## config.mk

```make
export PLATFORM = ihp-sg13g2
export DESIGN_NAME = imem_loader
export DESIGN_NICKNAME = d
export VERILOG_FILES = /design/src/rtl/imem_ctrl_pkg.sv /design/src/rtl/imem_loader_word_packer.sv /design/src/rtl/imem_loader.sv
export SDC_FILE = /design/constraint.sdc
export NUM_CORES = 1
export LEC_CHECK = 0
export BUFFER_PORTS_ARGS = -buffer_cell sg13g2_buf_2
export CAP_MARGIN = 10
export CORE_MARGIN = 20
export CORE_UTILIZATION = 35
export DETAILED_ROUTE_END_ITERATION = 16
export GPL_ROUTABILITY_DRIVEN = 0
export GPL_TIMING_DRIVEN = 0
export RECOVER_POWER = 25
export REMOVE_ABC_BUFFERS = 1
export SLEW_MARGIN = 40
export SYNTH_ARGS = -nofsm -noshare
export SYNTH_HDL_FRONTEND = slang
export SYNTH_SLANG_ARGS = --single-unit
```

## constraint.sdc

```tcl
create_clock -name clk -period 2.9 [get_ports clk]
set_clock_uncertainty 0.15 [all_clocks]
set_input_delay 0.435 -clock clk [delete_from_list [all_inputs] [get_ports clk]]
set_output_delay 0.435 -clock clk [all_outputs]
set_load 0.05 [all_outputs]
```

## src/rtl/imem_ctrl_pkg.sv

```systemverilog
// Shared types and constants for the instruction-memory boot loader.
package imem_ctrl_pkg;

  typedef enum logic [1:0] {
    IDLE,
    LOAD,
    WRITE,
    RUN
  } state_e;

  localparam int unsigned BYTES_PER_WORD = 4;
  localparam int unsigned LANE_W         = $clog2(BYTES_PER_WORD);

endpackage

```

## src/rtl/imem_loader_word_packer.sv

```systemverilog
// Packs a little-endian byte stream into words; lane 0 lands in bits 7:0.
module word_packer
  import imem_ctrl_pkg::*;
(
  input  logic                          clk,
  input  logic                          rstn,
  input  logic                          clear,
  input  logic                          push,
  input  logic [7:0]                    data,
  output logic [8*BYTES_PER_WORD-1:0]   word,
  output logic                          full
);

  logic [LANE_W-1:0]                 byte_cnt;
  logic [BYTES_PER_WORD-1:0][7:0]    lanes;

  always_ff @(posedge clk or negedge rstn) begin
    if (!rstn) begin
      byte_cnt <= '0;
      lanes    <= '0;
    end else if (clear) begin
      byte_cnt <= '0;
      lanes    <= '0;
    end else if (push) begin
      lanes[byte_cnt] <= data;
      byte_cnt        <= byte_cnt + LANE_W'(1);
    end
  end

  // Asserted on the push that fills the last lane; byte_cnt wraps on that push.
  assign full = push && (byte_cnt == LANE_W'(BYTES_PER_WORD - 1));
  assign word = lanes;

endmodule

```

## src/rtl/imem_loader.sv

```systemverilog
// Boot loader: holds the core in reset, streams bytes into instruction memory,
// then releases the core and hands the memory port to instruction fetch.
module imem_loader
  import imem_ctrl_pkg::*;
#(
  parameter int unsigned DATA_WIDTH   = 32,
  parameter int unsigned MEM_CAPACITY = 10,
  parameter int unsigned LEN_WIDTH    = 16
) (
  input  logic                  clk,
  input  logic                  rstn,
  input  logic                  start,
  input  logic [LEN_WIDTH-1:0]  len_words,
  input  logic                  s_valid,
  input  logic [7:0]            s_data,
  output logic                  s_ready,
  input  logic [DATA_WIDTH-1:0] core_A,
  input  logic                  core_en,
  output logic [DATA_WIDTH-1:0] mem_A,
  output logic [DATA_WIDTH-1:0] mem_WD,
  output logic                  mem_WE,
  output logic                  mem_en,
  output logic                  core_rstn,
  output logic                  busy,
  output logic                  done,
  output logic                  err
);

  localparam logic [LEN_WIDTH-1:0] CAP = LEN_WIDTH'(MEM_CAPACITY);

  state_e                 state_q, state_d;
  logic [LEN_WIDTH-1:0]   len_q;
  logic [LEN_WIDTH-1:0]   word_cnt;
  logic                   err_q;

  logic                   start_seen;
  logic                   start_zero;
  logic                   accept;
  logic                   reject;
  logic                   last_word;
  logic                   push;
  logic                   pk_full;
  logic [8*BYTES_PER_WORD-1:0] pk_word;

  // start is only honoured in IDLE and RUN; LOAD/WRITE ignore it entirely.
  assign start_seen = start && ((state_q == IDLE) || (state_q == RUN));
  assign start_zero = start_seen && (len_words == '0);
  assign accept     = start_seen && (len_words != '0) && (len_words <= CAP);
  assign reject     = start_seen && (len_words > CAP);
  assign last_word  = (word_cnt + LEN_WIDTH'(1)) == len_q;
  assign push       = (state_q == LOAD) && s_valid;

  word_packer u_packer (
    .clk   (clk),
    .rstn  (rstn),
    .clear (accept),
    .push  (push),
    .data  (s_data),
    .word  (pk_word),
    .full  (pk_full)
  );

  always_ff @(posedge clk or negedge rstn) begin
    if (!rstn) begin
      state_q  <= IDLE;
      len_q    <= '0;
      word_cnt <= '0;
      err_q    <= 1'b0;
    end else begin
      state_q <= state_d;
      if (accept) begin
        len_q    <= len_words;
        word_cnt <= '0;
      end else if ((state_q == WRITE) && !last_word) begin
        word_cnt <= word_cnt + LEN_WIDTH'(1);
      end
      if (reject) begin
        err_q <= 1'b1;
      end else if (start_zero || accept) begin
        err_q <= 1'b0;
      end
    end
  end

  always_comb begin
    state_d   = state_q;
    s_ready   = 1'b0;
    mem_A     = '0;
    mem_WD    = '0;
    mem_WE    = 1'b0;
    mem_en    = 1'b0;
    core_rstn = 1'b0;
    busy      = 1'b0;
    done      = 1'b0;
    unique case (state_q)
      IDLE: begin
        if (start_zero) begin
          state_d = RUN;
        end else if (accept) begin
          state_d = LOAD;
        end
      end
      LOAD: begin
        s_ready = 1'b1;
        busy    = 1'b1;
        if (pk_full) begin
          state_d = WRITE;
        end
      end
      WRITE: begin
        busy    = 1'b1;
        mem_WE  = 1'b1;
        mem_A   = DATA_WIDTH'(word_cnt);
        mem_WD  = DATA_WIDTH'(pk_word);
        state_d = last_word ? RUN : LOAD;
      end
      RUN: begin
        core_rstn = 1'b1;
        done      = 1'b1;
        mem_A     = core_A;
        mem_en    = core_en;
        if (accept) begin
          state_d = LOAD;
        end
      end
      default: state_d = IDLE;
    endcase
  end

  assign err = err_q;

endmodule

```

# Yosys cells after proc, flatten, opt, wreduce, memory -nomap -nowiden
# Cells that the tools add are included.
[op_classes]
n_addsub = 2
order_cmp = 4
eq_ne = 6
mux = 23
reduce_logical = 19
[op_table]
columns = ["op", "count"]
rows = [
  ["32-bit two-way mux", 3],
  ["32-bit case mux with 2 select lines", 1],
  ["32-bit bitwise mux", 1],
  ["16-bit two-way mux", 2],
  ["16-bit by 1-bit adder with 16-bit output, second input constant", 1],
  ["8-bit demux with 2-bit select", 1],
  ["16-bit == test", 1],
  ["16-bit by 4-bit > comparator with 1-bit output, second input constant", 1],
  ["16-bit by 4-bit less-or-equal comparator with 1-bit output, second input constant", 1],
  ["16-bit zero test", 1],
  ["16-bit nonzero test", 1],
  ["2-bit two-way mux", 6],
  ["1-bit logical AND", 9],
  ["8-bit two-way mux", 1],
  ["2-bit case mux with 4 select lines", 1],
  ["1-bit two-way mux", 7],
  ["2-bit == test, second input constant", 3],
  ["2-bit nonzero test", 3],
  ["2-bit by 3-bit < comparator with 1-bit output, second input constant", 1],
  ["2-bit by 1-bit adder with 2-bit output, second input constant", 1],
  ["2-bit by 1-bit == test with 1-bit output, second input constant", 1],
  ["2-bit by 1-bit >= comparator with 1-bit output, second input constant", 1],
  ["2-bit zero test", 1],
  ["1-bit logical OR", 2],
  ["other kinds (3)", 3],
]
[totals]
register_bits = 69
in_bits = 61
output_inout_bits = 71
word_cells = 63

# Logic depth before layout (Yosys ltp)
# Gate-level depths: netlist of the first run.
[logic_depth]
word_depth = 8
mapped_depth = 10
ltp_nobuf = 9

# Modules after synthesis
# A second synthesis of the first run with hierarchy kept.
[unflattened]
hier_cells = 474
area_unflattened_um2 = 7515.1
[by_module_without_submodules]
columns = ["module", "n_inst", "cells_per_inst", "area_each_um2", "seq_area_each_um2"]
rows = [
  ["imem_loader", 1, 341, 4744.5, 1714.6],
  ["word_packer", 1, 133, 2770.6, 1665.6],
]

# Least setup slack after synthesis of the first run
# OpenSTA, ideal clock, no wires.
[synth_timing]
path_kind = "reg-to-reg"
from = "register state_q[0]"
to = "register word_cnt[0]"
setup_ps = 129
t_arrival_ps = 1634
required_time_ps = 2621
path_slack_ps = 987
path_stages_with_launch = 9
path_buffers = 1
synth_period_minus_slack_ps = 1913
path_cell_list = "dfrbpq_1 > nor2b_1 > or2_1 > or2_1 > or3_1 > buf_1 > and3_1 > a21oi_2 > o21ai_1"
[synth_via]
elab_chain_len = 6
word_cells_on_any_way = 10
cone_classes = "2 x eq/ne; 1 x mux; 7 x reduce/logical"
[synth_rtl]
columns = ["item", "line", "text"]
rows = [
  ["start, declared", "imem_loader.sv:31", "state_e state_q, state_d;"],
  ["start signal, assigned", "imem_loader.sv:70", "state_q <= state_d;"],
  ["2-bit == test / 2-bit zero test (equally long branches)", "imem_loader.sv:46", "assign start_seen = start && ((state_q == IDLE) || (state_q == RUN));"],
  ["1-bit logical OR", "imem_loader.sv:46", ""],
  ["1-bit logical AND", "imem_loader.sv:46", ""],
  ["1-bit logical AND (2 in a row)", "imem_loader.sv:48", "assign accept = start_seen && (len_words != '0) && (len_words <= CAP);"],
  ["16-bit two-way mux / 2-bit nonzero test (equally long branches)", "-", ""],
  ["end signal, assigned", "imem_loader.sv:75", "word_cnt <= word_cnt + LEN_WIDTH'(1);"],
  ["end, declared", "imem_loader.sv:33", "logic [LEN_WIDTH-1:0] word_cnt;"],
]
# Several ways; a longest one is shown, not always the timed one.
# A chain may end at the register's enable or synchronous reset.

# Final worst setup path of the first run
[layout_timing]
from = "register state_q[1]"
to = "output mem_WD[9]"
[layout_via]
elab_chain_len = 2
[layout_rtl]
columns = ["item", "line", "text"]
rows = [
  ["2-bit == test", "imem_loader.sv:95", "unique case (state_q)"],
  ["32-bit two-way mux", "imem_loader.sv:95", ""],
  ["end, declared", "imem_loader.sv:20", "output logic [DATA_WIDTH-1:0] mem_WD,"],
]
# Every way passes these cells.

==> impl_summary.md, run 1 <==
Hold path
The tightest min-delay check is of the reg2reg type. The hold path startpoint is len_q[9]$_DFFE_PN0P_. Counting instances, the worst hold path has a depth of 1. The path with the worst hold slack has its endpoint at len_q[9]$_DFFE_PN0P_.

Worst setup path
The worst path buffer plus inverter count is 8. The library cell contributing the largest single delay on the critical path is dfrbpq_1. In this design, the critical path's most frequently occurring cell is buf_1. The data arrival time of the critical path is about 2.1 ns. The category of the worst setup path launch point is a flip-flop. In this run the critical register-to-register path is launched from state_q[0]$_DFFE_PN0P_. The signal on the critical path passes through buf_2, buf_1, nand2_1, buf_1, inv_1, buf_1, buf_1, buf_2, and2_1, buf_2.

The slack of the worst reg-to-reg path is approximately 0.27 ns. The cell family contributing the most delay on the critical path is buffers and inverters. The critical register-to-register path endpoint is u_packer.word[8]$_DFFE_PN0P_. STA classifies the critical path endpoint as an output port. The maximum cell stage delay along the critical path is ~0.21 ns.

The worst endpoint required time is 2.32 ns. The highest fanout seen on the critical path is 8. The start-to-end type of the worst setup path is reg2out. Measured in cells, the most critical reg-to-reg path has a length of 15.

Detailed routing
The routed layout has between 4,000 and 5,000 vias. Dividing the detail-routed wire length by the instance count gives about 30 um. In this run the remaining antenna-violating nets after routing total 0. The DRC marker count from the first detailed-route iteration is ~190. The wire length after detailed routing is between 15 and 20 mm.

Using the TritonRoute via totals, the vias-per-cell ratio works out to approximately 6. The first-pass detailed-route iteration total is 4. For this run, design rule violations remaining after detail routing come to 0.

Clock network
The number of buffers inserted by hold repair at cts is 0. The clock reaches the later pin of the worst-skew pair after about 0.3 ns. TritonCTS built the clock tree. In this run the clock root is driven by a buf_8.

In this run the number of H-tree levels came out at 4. The clock slew at the register clock pins of the worst setup and hold paths is approximately 0.030 ns. In this run the deepest clock path goes through 2 buffers. The clock net in this run drives a total of about 70 sinks. The number of CTS-inserted buffers is 17.

Cells and area
The count of filler cells inserted in the layout is between 1,000 and 1,500. The number of nets in the finished design is approximately 740. The layout-stage area growth over the synthesis result is 25.28%. The final design utilization is 45.43%. The final antenna diode count is 0. The post-route netlist has 22.77% of its cells at a drive strength greater than 1.

GRT
The total overflow left after global routing is 0. The Metal2 usage is around a fifth. The global-route wire length before repair is just over 30 mm. Entering global routing, the biggest net connects 17 pins. The initial antenna violation count is 0. For this run, global-route usage on Metal4 was measured as 0%. The Metal3 global-route usage is 11.97%. The aggregate global-route resource usage is 7.552%. The number of global-route vias before repair came to ~4,200.

The layer flagged by global routing as most heavily used is Metal2.

Yosys
The mean instance size in the synthesized netlist is about 15 sq um. The portion of synthesized cell area occupied by the leading cell type is between 40% and 50%. After synthesis, the cell types taking the most area are dfrbpq_1, and2_1, nand2_1. For this run, the number of Yosys warnings is 1.

For this run, the register share of the synthesized area comes to between 40% and 50%. The largest total area in the synthesized netlist belongs to dfrbpq_1. The mapped netlist covers 0.007700 sq mm. The leading register cell type out of synthesis is dfrbpq_1. Synthesis inferred 69 register bits. The distinct cell type count after synthesis is 33. The gate count of the mapped netlist is just over 500.

Place
Prior to clock tree synthesis, the placed netlist has a worst setup slack of ~0.19 ns. The count of buffers inserted at the top-level ports is about 130. Detailed placement finished with a half-perimeter wire length of 15.83 mm.

Die
The floorplan step set the die width to between 150 and 200 um. The floorplan row count is 38. The area of the core is roughly 0.021 sq mm. The starting utilization of the core area is 36.26%. The floorplan step set the die height to around 190 um. The floorplan die area is about 0.035 sq mm. The count of pins on the block boundary is 132. The design received a total of 0 well taps at floorplan.

STA
On the final layout, the worst hold slack is 0.1322 ns. The shortest clock period the worst path allows after layout is 2.703 ns. The pin slew with the least headroom to its limit is approximately 0.53 ns. The part of the cycle the worst path needs is around 93%. The max-fanout violation count is 1. The total setup violations reported at the end of the flow is 0.

The final worst setup slack is slightly below 0.2 ns. The number of endpoints with negative hold slack in the final report is 0. Static timing analysis puts the maximum clock frequency at 369.9 MHz. The count of final max-slew check failures is 0.

Headroom to the max-slew limit came out at between 70% and 80%. Setup repair after global routing left no endpoint under its margin.

Status
The checks that failed: fanout limit. The run finished, with violations left.

Pwr
The largest vdd supply drop is between 0.007 and 0.008 V. The leakage power total is 781.4 nW. Power spread over the standard cell area amounts to 268.4 mW/mm^2.

The completed layout was analyzed and its total power is approximately 2.6 mW.

Job
The max-cap violation count is 0.
layout make-up:
| class | instances | area (sq um) | area share, % |
|---|---|---|---|
| sequential | 69 | 3380 | 35.04 |
| clock buffer | 17 | 749.3 | 7.768 |
| timing repair buffer | 182 | 1564 | 16.21 |
| inverter | 17 | 92.53 | 0.9592 |
| clock inverter | 11 | 59.88 | 0.6207 |
| multi-input combinational | 389 | 3801 | 39.40 |
cells by family after synthesis:
family,count (synthesis),share of synthesized area (%)
AO/OA/AOI/OAI,85,10.63
XOR/XNOR,10,1.885
buffers and inverters,57,6.739
flip-flops,69,43.90
multiplexers,19,4.477
AND/OR/NAND/NOR,275,32.38
cell usage in the layout, fill, tap and decap left out, types with 7 or more instances in the layout:
master      n
buf_2     134
nand2_1    77
and2_1     75
dfrbpq_1   69
buf_1      48
a21oi_1    37
o21ai_1    36
inv_1      28
mux2_1     19
nand3_1    19
nor2_1     16
buf_16     16
nor3_1     15
nand2b_1   13
nor2b_1    10
nand4_1     8
nor4_1      7
or3_1       7
xnor2_1     7
and3_1      7
Yosys cell counts (all sizes together) (13+ instances only):
library cell	instances
a21oi	38
dfrbpq	69
and2	75
nor2	16
inv	17
nand2b	13
o21ai	36
buf	40
nand3	19
nand2	77
mux2	19
nor3	17
worst max path at each step:
stage / cells after the start / slack (ns) / to / start
2_1_floorplan: 9 / -1.04 / word_cnt[0]$_DFFE_PN0P_ / state_q[0]$_DFFE_PN0P_
3_3_place_gp: 9 / -2.53 / word_cnt[4]$_DFFE_PN0P_ / state_q[0]$_DFFE_PN0P_
3_5_place_dp: 14 / 0.19 / u_packer.word[8]$_DFFE_PN0P_ / state_q[1]$_DFFE_PN0P_
4_1_cts: 10 / 0.005 / mem_WD[9] / state_q[1]$_DFFE_PN0P_
5_1_grt: 10 / 0.006 / mem_WD[14] / state_q[1]$_DFFE_PN0P_
6_report: 10 / 0.20 / mem_WD[9] / state_q[1]$_DFFE_PN0P_
report_power, final:
| group | total [mW] | internal (mW) | switching, mW |
|---|---|---|---|
| clock | 1.19 | 0.836 | 0.349 |
| combinational | 0.139 | 0.0522 | 0.0869 |
| sequential | 1.26 | 1.26 | 0.00364 |
| total | 2.59 | 2.15 | 0.439 |
per-stage QoR:
stage | setup TNS (ns) | instance area [sq um] | instances
global route | 0 | 9647 | 685
CTS | 0 | 9642 | 685
finish | 0 | 9647 | 685
global placement | -135.57 | 8462 | 606
detailed placement | 0 | 8833 | 657
floorplan | -50.54 | 7274 | 475
sequential cells by signal, summed over array words and instances (netlist names):
name               flops
word_cnt              16
len_q                 16
u_packer.byte_cnt      2
u_packer.word         32
state_q                2
err                    1
worst register-to-register path, stage by stage (launching register included):
cell and delay (ns):
dfrbpq_1 0.16, buf_1 0.18, buf_1 0.17, inv_1 0.09, nand2_1 0.11, buf_1 0.20, inv_1 0.10, buf_1 0.17
or2_1 0.15, or2_1 0.13, nor3_1 0.10, buf_2 0.16, buf_1 0.17, buf_1 0.18, buf_1 0.20, a21oi_1 0.07
timing repair:
item	CTS	global route
resized for setup	0	4
endpoints found under the setup margin	0	25
setup buffers	0	0
layer usage:
| metal | up-vias | routed length, um |
|---|---|---|
| Metal5 | - | 19 |
| Metal4 | 5 | 466 |
| Metal3 | 114 | 9068 |
| Metal2 | 1905 | 10400 |
| Metal1 | 2120 | - |
Power figures use the tool's default switching activity.
==> run 2: changes to the inputs <==
Settings changed: CORE_UTILIZATION 35 to 58, PLACE_DENSITY from default to 0.88.
==> run 2 against run 1 <==
Effect of this change: the flow still finishes with violations (fanout limit); worst hold slack gained 0.0074 ns; first-iteration DRC count grew 54%; critical path depth stayed put; count of clock-buffer cells in the layout did not move; worst setup slack lost 0.017 ns; maximum frequency fell by 0.61%; power fell by 19%; non-clock buffer count fell by 1; largest cell class unchanged; largest power group unchanged.
==> impl_summary.md, run 2 (synthesis gave the netlist of run 1 again) <==
Status
The run finished, with violations left. The final reports fail on fanout limit.

GRT
The number of global-route vias before repair is 4,119 (-2.0%). Metal2 is the most crowded layer. The initial antenna violation count is 0 (unchanged). The global-route wire length before repair is 28.66 mm (-6.0%). The aggregate global routing overflow is 0 (unchanged). The aggregate global-route resource usage is 10.49% (+2.9 points). The Metal3 global-route usage is 14.76% (+2.8 points). The pin count of the biggest net entering global routing is 17 (unchanged). The global-route Metal4 utilization was 0.3071% (+0.31 points). The Metal2 usage was 28.66% (+9.6 points).

Die
The count of pins on the block boundary is 132 (unchanged). The starting utilization of the core area was 61.23% (+25 points). The floorplan row count came to 29 (-24%).

The tap cell instance count is 0 (unchanged). The die outline width was 155.2 um (-18%). The area of the core is 0.01258 sq mm (-41%). The vertical extent of the die is 155.2 um (-18%). The floorplan die area is 0.02409 sq mm (-32%).

STA
The total setup violations reported at the end of the flow was 0 (unchanged). Setup repair after global routing left no endpoint under its margin. The maximum operating frequency was 367.7 MHz (-0.61%). The pin slew with the least headroom to its limit is 0.5222 ns (-0.009818 ns). The final worst setup slack is 0.1802 ns (-0.01658 ns). The total negative setup slack was 0 ns (unchanged). The number of endpoints with negative hold slack in the final report is 0 (unchanged). The worst-case headroom to the max-slew limit is 79.17% (+0.39 points).

The shortest clock period the worst path allows after layout came to 2.720 ns (+0.01658 ns). The count of final max-slew check failures came to 0 (unchanged). The max-fanout violation count came to 1 (unchanged). The part of the cycle the worst path needs is 93.79% (+0.57 points).

Worst setup path
The sort of element at the end of the critical path is an output port. The worst setup path is launched from a flip-flop. The data arrival time of the critical path is 2.13 ns (about the same). Traced cell by cell, the critical path runs through buf_1, buf_1, nand2_1, buf_1, inv_1, buf_1, buf_1, buf_1, and2_1, buf_2.

The worst endpoint required time was 2.32 ns (about the same). The slack of the worst reg-to-reg path is 0.28 ns (about the same). The start-to-end type of the worst setup path is reg2out. The maximum cell stage delay along the critical path was 0.21 ns (about the same).

The highest fanout seen on the critical path was 8 (unchanged). The largest individual stage delay along the critical path comes from the cell buf_1. The cell repeated most along the worst path is buf_1.

Cells and area
The share of cells above drive strength 1 was 22.51% (-0.26 points). The final antenna diode count came to 0 (unchanged). The number of nets in the finished design is 736 (-0.14%). The number of flip-flops in the largest register is 32 (unchanged).

Relative to the synthesized area, the layout overhead comes to 20.50%. In the layout the commonest cells are buf_2, nand2_1, and2_1. Leaving out fill and tap cells, the most frequent cell in the layout is buf_2. The filler-free cell count of the finished design is 684 (-0.15%).

Clock network
The clock tree from TritonCTS is built. The clock slew at the register clock pins of the worst setup and hold paths is 0.03 ns (about the same). The insertion delay to the later sink of the worst-skew pair is 0.33 ns (+0.03 ns). CTS placed an instance of buf_4 at the clock tree root. The number of CTS-inserted buffers came to 17 (unchanged). The total number of H-tree levels is 4 (unchanged). The number of buffers inserted to repair setup after CTS was 0 (unchanged). The maximum count of clock buffers along a single path is 2 (unchanged). The sink count of the clock tree came to 69 (unchanged).

Detailed routing
The residual DRC count came to 0 (unchanged). The first-pass detailed-route iteration total was 4 (unchanged). The wire length after detailed routing was 18.58 mm (-6.9%). The number of vias in the routed layout is 4,240 (+2.3%). The average detailed-routed wire length per instance was 27.16 um (-6.8%). The DRC marker count from the first detailed-route iteration is 294 (+54%). The remaining antenna violation count after routing is 0 (unchanged). The detail-routed via count per cell is 6.199 (+2.5%).

Pwr
The ratio of total power to cell area is 226.6 mW/mm^2 (-16%). The largest vdd supply drop was 0.004535 V (-42%). The leakage power total came to 264.5 nW (-66%).

Place
The number of cells in the design after placement was 656 (-0.15%). The count of buffers inserted at the top-level ports came to 131 (unchanged). The worst setup timing slack at the placement stage is 0.2614 ns (+0.06887 ns). The HPWL after detailed placement is 14.86 mm (-6.1%).

Hold path
The path class of the tightest hold or removal check is reg2reg.

Job
The max-cap violation count came to 0 (unchanged).
[run 2: cell count changes in the layout (fill, tap and decap cells not counted), sizes merged]
cell  previous run  this run
buf            199       198
[run 2: cell type report]
class | count | area (sq um)
multi-input combinational | 389 | 3801
sequential | 69 | 3380
fill | 586 | 3297
timing repair buffer | 181 | 1553
clock buffer | 17 | 391.9
inverter | 17 | 92.53
clock inverter | 11 | 59.88
[run 2: worst max-delay path: cells and delay by family (launching register included)]
kind | cells | cell delay, ns
buffers and inverters | 8 | 1.32
flip-flops | 1 | 0.17
AND/OR/NAND/NOR | 2 | 0.32
[run 2: metrics by stage]
step | power, mW | util (%) | instance area [sq um] | hold slack [ns]
after floorplan | 1.343 | - | 7274 | 0.1151
after global placement | 1.405 | 67.29 | 8462 | 0.1250
after detailed placement | 1.412 | 70.18 | 8825 | 0.1305
after CTS | 2.108 | 73.77 | 9277 | 0.1408
after global routing | 2.160 | 73.78 | 9279 | 0.1392
final | 2.102 | 73.78 | 9279 | 0.1396
[run 2: repair_timing]
action                                  CTS  global route
endpoints found under the setup margin    0             6
gates resized for setup                   0             1
hold buffers                              0             0
[run 2: power by group]
part | switching [mW] | internal [mW] | total, mW
registers | 0.00346 | 1.26 | 1.26
logic | 0.0848 | 0.0521 | 0.137
clock network | 0.275 | 0.427 | 0.702
[run 2: path summary, 6_finish.rpt]
path	cells past startpoint	to	from
max	10	mem_WD[16]	state_q[1]$_DFFE_PN0P_
min	1	len_q[7]$_DFFE_PN0P_	len_q[7]$_DFFE_PN0P_
max reg2reg	15	u_packer.word[22]$_DFFE_PN0P_	state_q[0]$_DFFE_PN0P_
min reg2reg	1	len_q[7]$_DFFE_PN0P_	len_q[7]$_DFFE_PN0P_
max in group asynchronous	4	state_q[0]$_DFFE_PN0P_	rstn
min in group asynchronous	2	u_packer.word[31]$_DFFE_PN0P_	rstn
[run 2: layer usage]
metal / vias up / routed length (um)
Metal3: 161 / 7505
Metal5: - / 0
Metal1: 2115 / -
Metal2: 1964 / 10070
Metal4: 0 / 1008
==> run 3: changes to the inputs <==
Settings changed: MAX_ROUTING_LAYER from default to Metal4.
==> run 3 against run 2 <==
Effect of this change: the flow still finishes with violations (fanout limit); utilization did not move; via count rose by 0.31%; first-iteration DRC count rose by 3.1%; wire length rose by 0.15%; global-route usage rose by 4.1 points; clock power barely moved; register-to-register slack barely moved; worst hold slack improved by 0.00085 ns; sequential cell count did not move; worst setup slack improved by 0.011 ns; highest routed layer unchanged.
==> impl_summary.md, run 3 (synthesis gave the netlist of run 1 again) <==
Clock network
The sink count of the clock tree was 69 (unchanged). The total number of H-tree levels is 4 (unchanged). TritonCTS built the clock tree. The maximum count of clock buffers along a single path is 2 (unchanged). The number of buffers inserted by hold repair at cts was 0 (unchanged). The post-cts resize count is 0 (unchanged). The clock slew at the register clock pins of the worst setup and hold paths is 0.03 ns (about the same). The number of buffers inserted to repair setup after CTS came to 0 (unchanged). The insertion delay to the later sink of the worst-skew pair came to 0.33 ns (about the same). The number of CTS-inserted buffers was 17 (unchanged).

The library cell used as clock root buffer is buf_4.

Die
The tap cell instance count is 0 (unchanged). The starting utilization of the core area came to 61.23% (unchanged). The vertical extent of the die is 155.2 um (unchanged). The floorplan row count came to 29 (unchanged). The count of pins on the block boundary is 132 (unchanged).

The die outline width was 155.2 um (unchanged). The area of the core is 0.01258 sq mm (unchanged). The floorplan die area was 0.02409 sq mm (unchanged).

Pwr
The combinational power share was 6.5% (about the same). The largest vdd supply drop is 0.004535 V (about the same). The ratio of total power to cell area was 226.5 mW/mm^2 (about the same). The internal power contribution is 1.738 mW (about the same). The fraction of power spent switching nets was 17.26% (-0.039 points). The switching power summed over all nets is 362.6 uW (-0.28%).

The part of the power in registers was 60.1% (about the same). The clock network fraction of design power is 33.4% (about the same). The leakage power total came to 264.5 nW (unchanged).

Detailed routing
The amount of wire on Metal4 after detailed routing was 938 um (-6.9%). The detail-routed via count per cell is 6.218 (+0.31%). The number of vias in the routed layout is 4,253 (+0.31%). The DRC marker count from the first detailed-route iteration was 303 (+3.1%). The average detailed-routed wire length per instance is 27.20 um (+0.15%). The routed wire length on Metal3 is 7.491 mm (-0.19%). The routed length on Metal2 is 10.18 mm (+1.1%). The first-pass detailed-route iteration total is 4 (unchanged).

The wire length after detailed routing is 18.61 mm (+0.15%). The remaining antenna violation count after routing is 0 (unchanged). The residual DRC count is 0 (unchanged).

Worst setup path
STA classifies the critical path startpoint as a flip-flop. The start-to-end type of the worst setup path is reg2out. The data arrival time of the critical path is 2.12 ns (about the same). The slack of the worst reg-to-reg path came to 0.27 ns (about the same).

The worst endpoint required time came to 2.32 ns (about the same). The worst setup path is captured at an output port. The highest fanout seen on the critical path is 8 (unchanged).

Job
The max-cap violation count is 0 (unchanged).

Cells and area
In the layout the commonest cells are buf_2, nand2_1, and2_1. The final cell area excluding filler cells is 0.009279 sq mm (unchanged). The layout-stage area growth over the synthesis result is 20.50% (unchanged). The final antenna diode count is 0 (unchanged).

The share of cells above drive strength 1 was 22.51% (unchanged). The number of nets in the finished design is 736 (unchanged). The most frequent standard cell in the layout excluding fill and tap cells is buf_2. The number of flip-flops in the largest register is 32 (unchanged).

GRT
The pin count of the biggest net entering global routing is 17 (unchanged). The initial antenna violation count is 0 (unchanged). The number of global-route vias before repair was 4,142 (+0.56%). The aggregate global routing overflow is 0 (unchanged).

The aggregate global-route resource usage is 14.59% (+4.1 points). The global-route wire length before repair is 28.77 mm (+0.38%).

Status
The flow ran to the end, but the final reports show violations. The checks that failed: fanout limit.

STA
The count of final max-slew check failures came to 0 (unchanged). The part of the cycle the worst path needs is 93.42% (-0.37 points). The number of endpoints with negative hold slack in the final report is 0 (unchanged). The total setup violations reported at the end of the flow is 0 (unchanged). The max-fanout violation count is 1 (unchanged). The total negative setup slack is 0 ns (unchanged). The pin slew with the least headroom to its limit is 0.5369 ns (+0.01470 ns).

The maximum operating frequency came to 369.1 MHz (+0.39%). The worst-case headroom to the max-slew limit came to 78.59% (-0.59 points). Setup repair after global routing left no endpoint under its margin. The shortest clock period the worst path allows after layout is 2.709 ns (-0.01066 ns).

Place
The count of buffers inserted at the top-level ports is 131 (unchanged). The post-placement cell area came to 0.008825 sq mm (unchanged). The HPWL after detailed placement is 14.86 mm (unchanged).

Hold path
The min-delay analysis places its worst path in the category reg2reg.
[run 3: worst max-delay path, stage by stage, from the launching register on]
cell	delay (ns)
dfrbpq_1	0.17
buf_1	0.15
buf_1	0.21
nand2_1	0.18
buf_1	0.18
inv_1	0.08
buf_1	0.15
buf_1	0.21
buf_1	0.19
and2_1	0.12
buf_2	0.15
[run 3: worst paths after layout]
check	from	to	depth (start not counted)
worst max-delay path	state_q[1]$_DFFE_PN0P_	mem_WD[19]	10
worst min-delay path	len_q[7]$_DFFE_PN0P_	len_q[7]$_DFFE_PN0P_	1
worst max register to register	word_cnt[4]$_DFFE_PN0P_	word_cnt[12]$_DFFE_PN0P_	9
worst min register to register	len_q[7]$_DFFE_PN0P_	len_q[7]$_DFFE_PN0P_	1
max in group asynchronous	rstn	len_q[1]$_DFFE_PN0P_	4
min in group asynchronous	rstn	u_packer.word[31]$_DFFE_PN0P_	2
[run 3: power groups by stage]
stage	logic (mW)	clock network, mW	registers [mW]
2_1_floorplan	0.0678	0	1.28
3_5_place_dp	0.137	0	1.28
4_1_cts	0.137	0.708	1.26
6_report	0.137	0.701	1.26
3_3_place_gp	0.129	0	1.28
5_1_grt	0.146	0.751	1.26
[run 3: cell type report]
class                      instances  area (sq um)
fill                             586          3297
inverter                          17         92.53
clock inverter                    11         59.88
multi-input combinational        389          3801
sequential                        69          3380
timing repair buffer             181          1553
clock buffer                      17         391.9
[run 3: metal layers]
| layer | global-route usage (%) | share of wire, % | vias to the layer above |
|---|---|---|---|
| Metal4 | 0.1919 | 5.0 | 0 |
| Metal5 | - | 0 | - |
| Metal2 | 28.79 | 55 | 1975 |
| Metal1 | - | - | 2115 |
| Metal3 | 14.74 | 40 | 163 |
[run 3: stage by stage]
step	cells	total power, mW	hold slack, ns	utilization, %	setup WS (ns)
6_report	684	2.101	0.1404	73.78	0.1908
5_1_grt	684	2.160	0.1391	73.78	0.01169
4_1_cts	684	2.108	0.1408	73.77	0.1910
3_5_place_dp	656	1.412	0.1305	70.18	0.2614
3_3_place_gp	606	1.405	0.1250	67.29	-2.214
2_1_floorplan	475	1.343	0.1151	-	-1.042
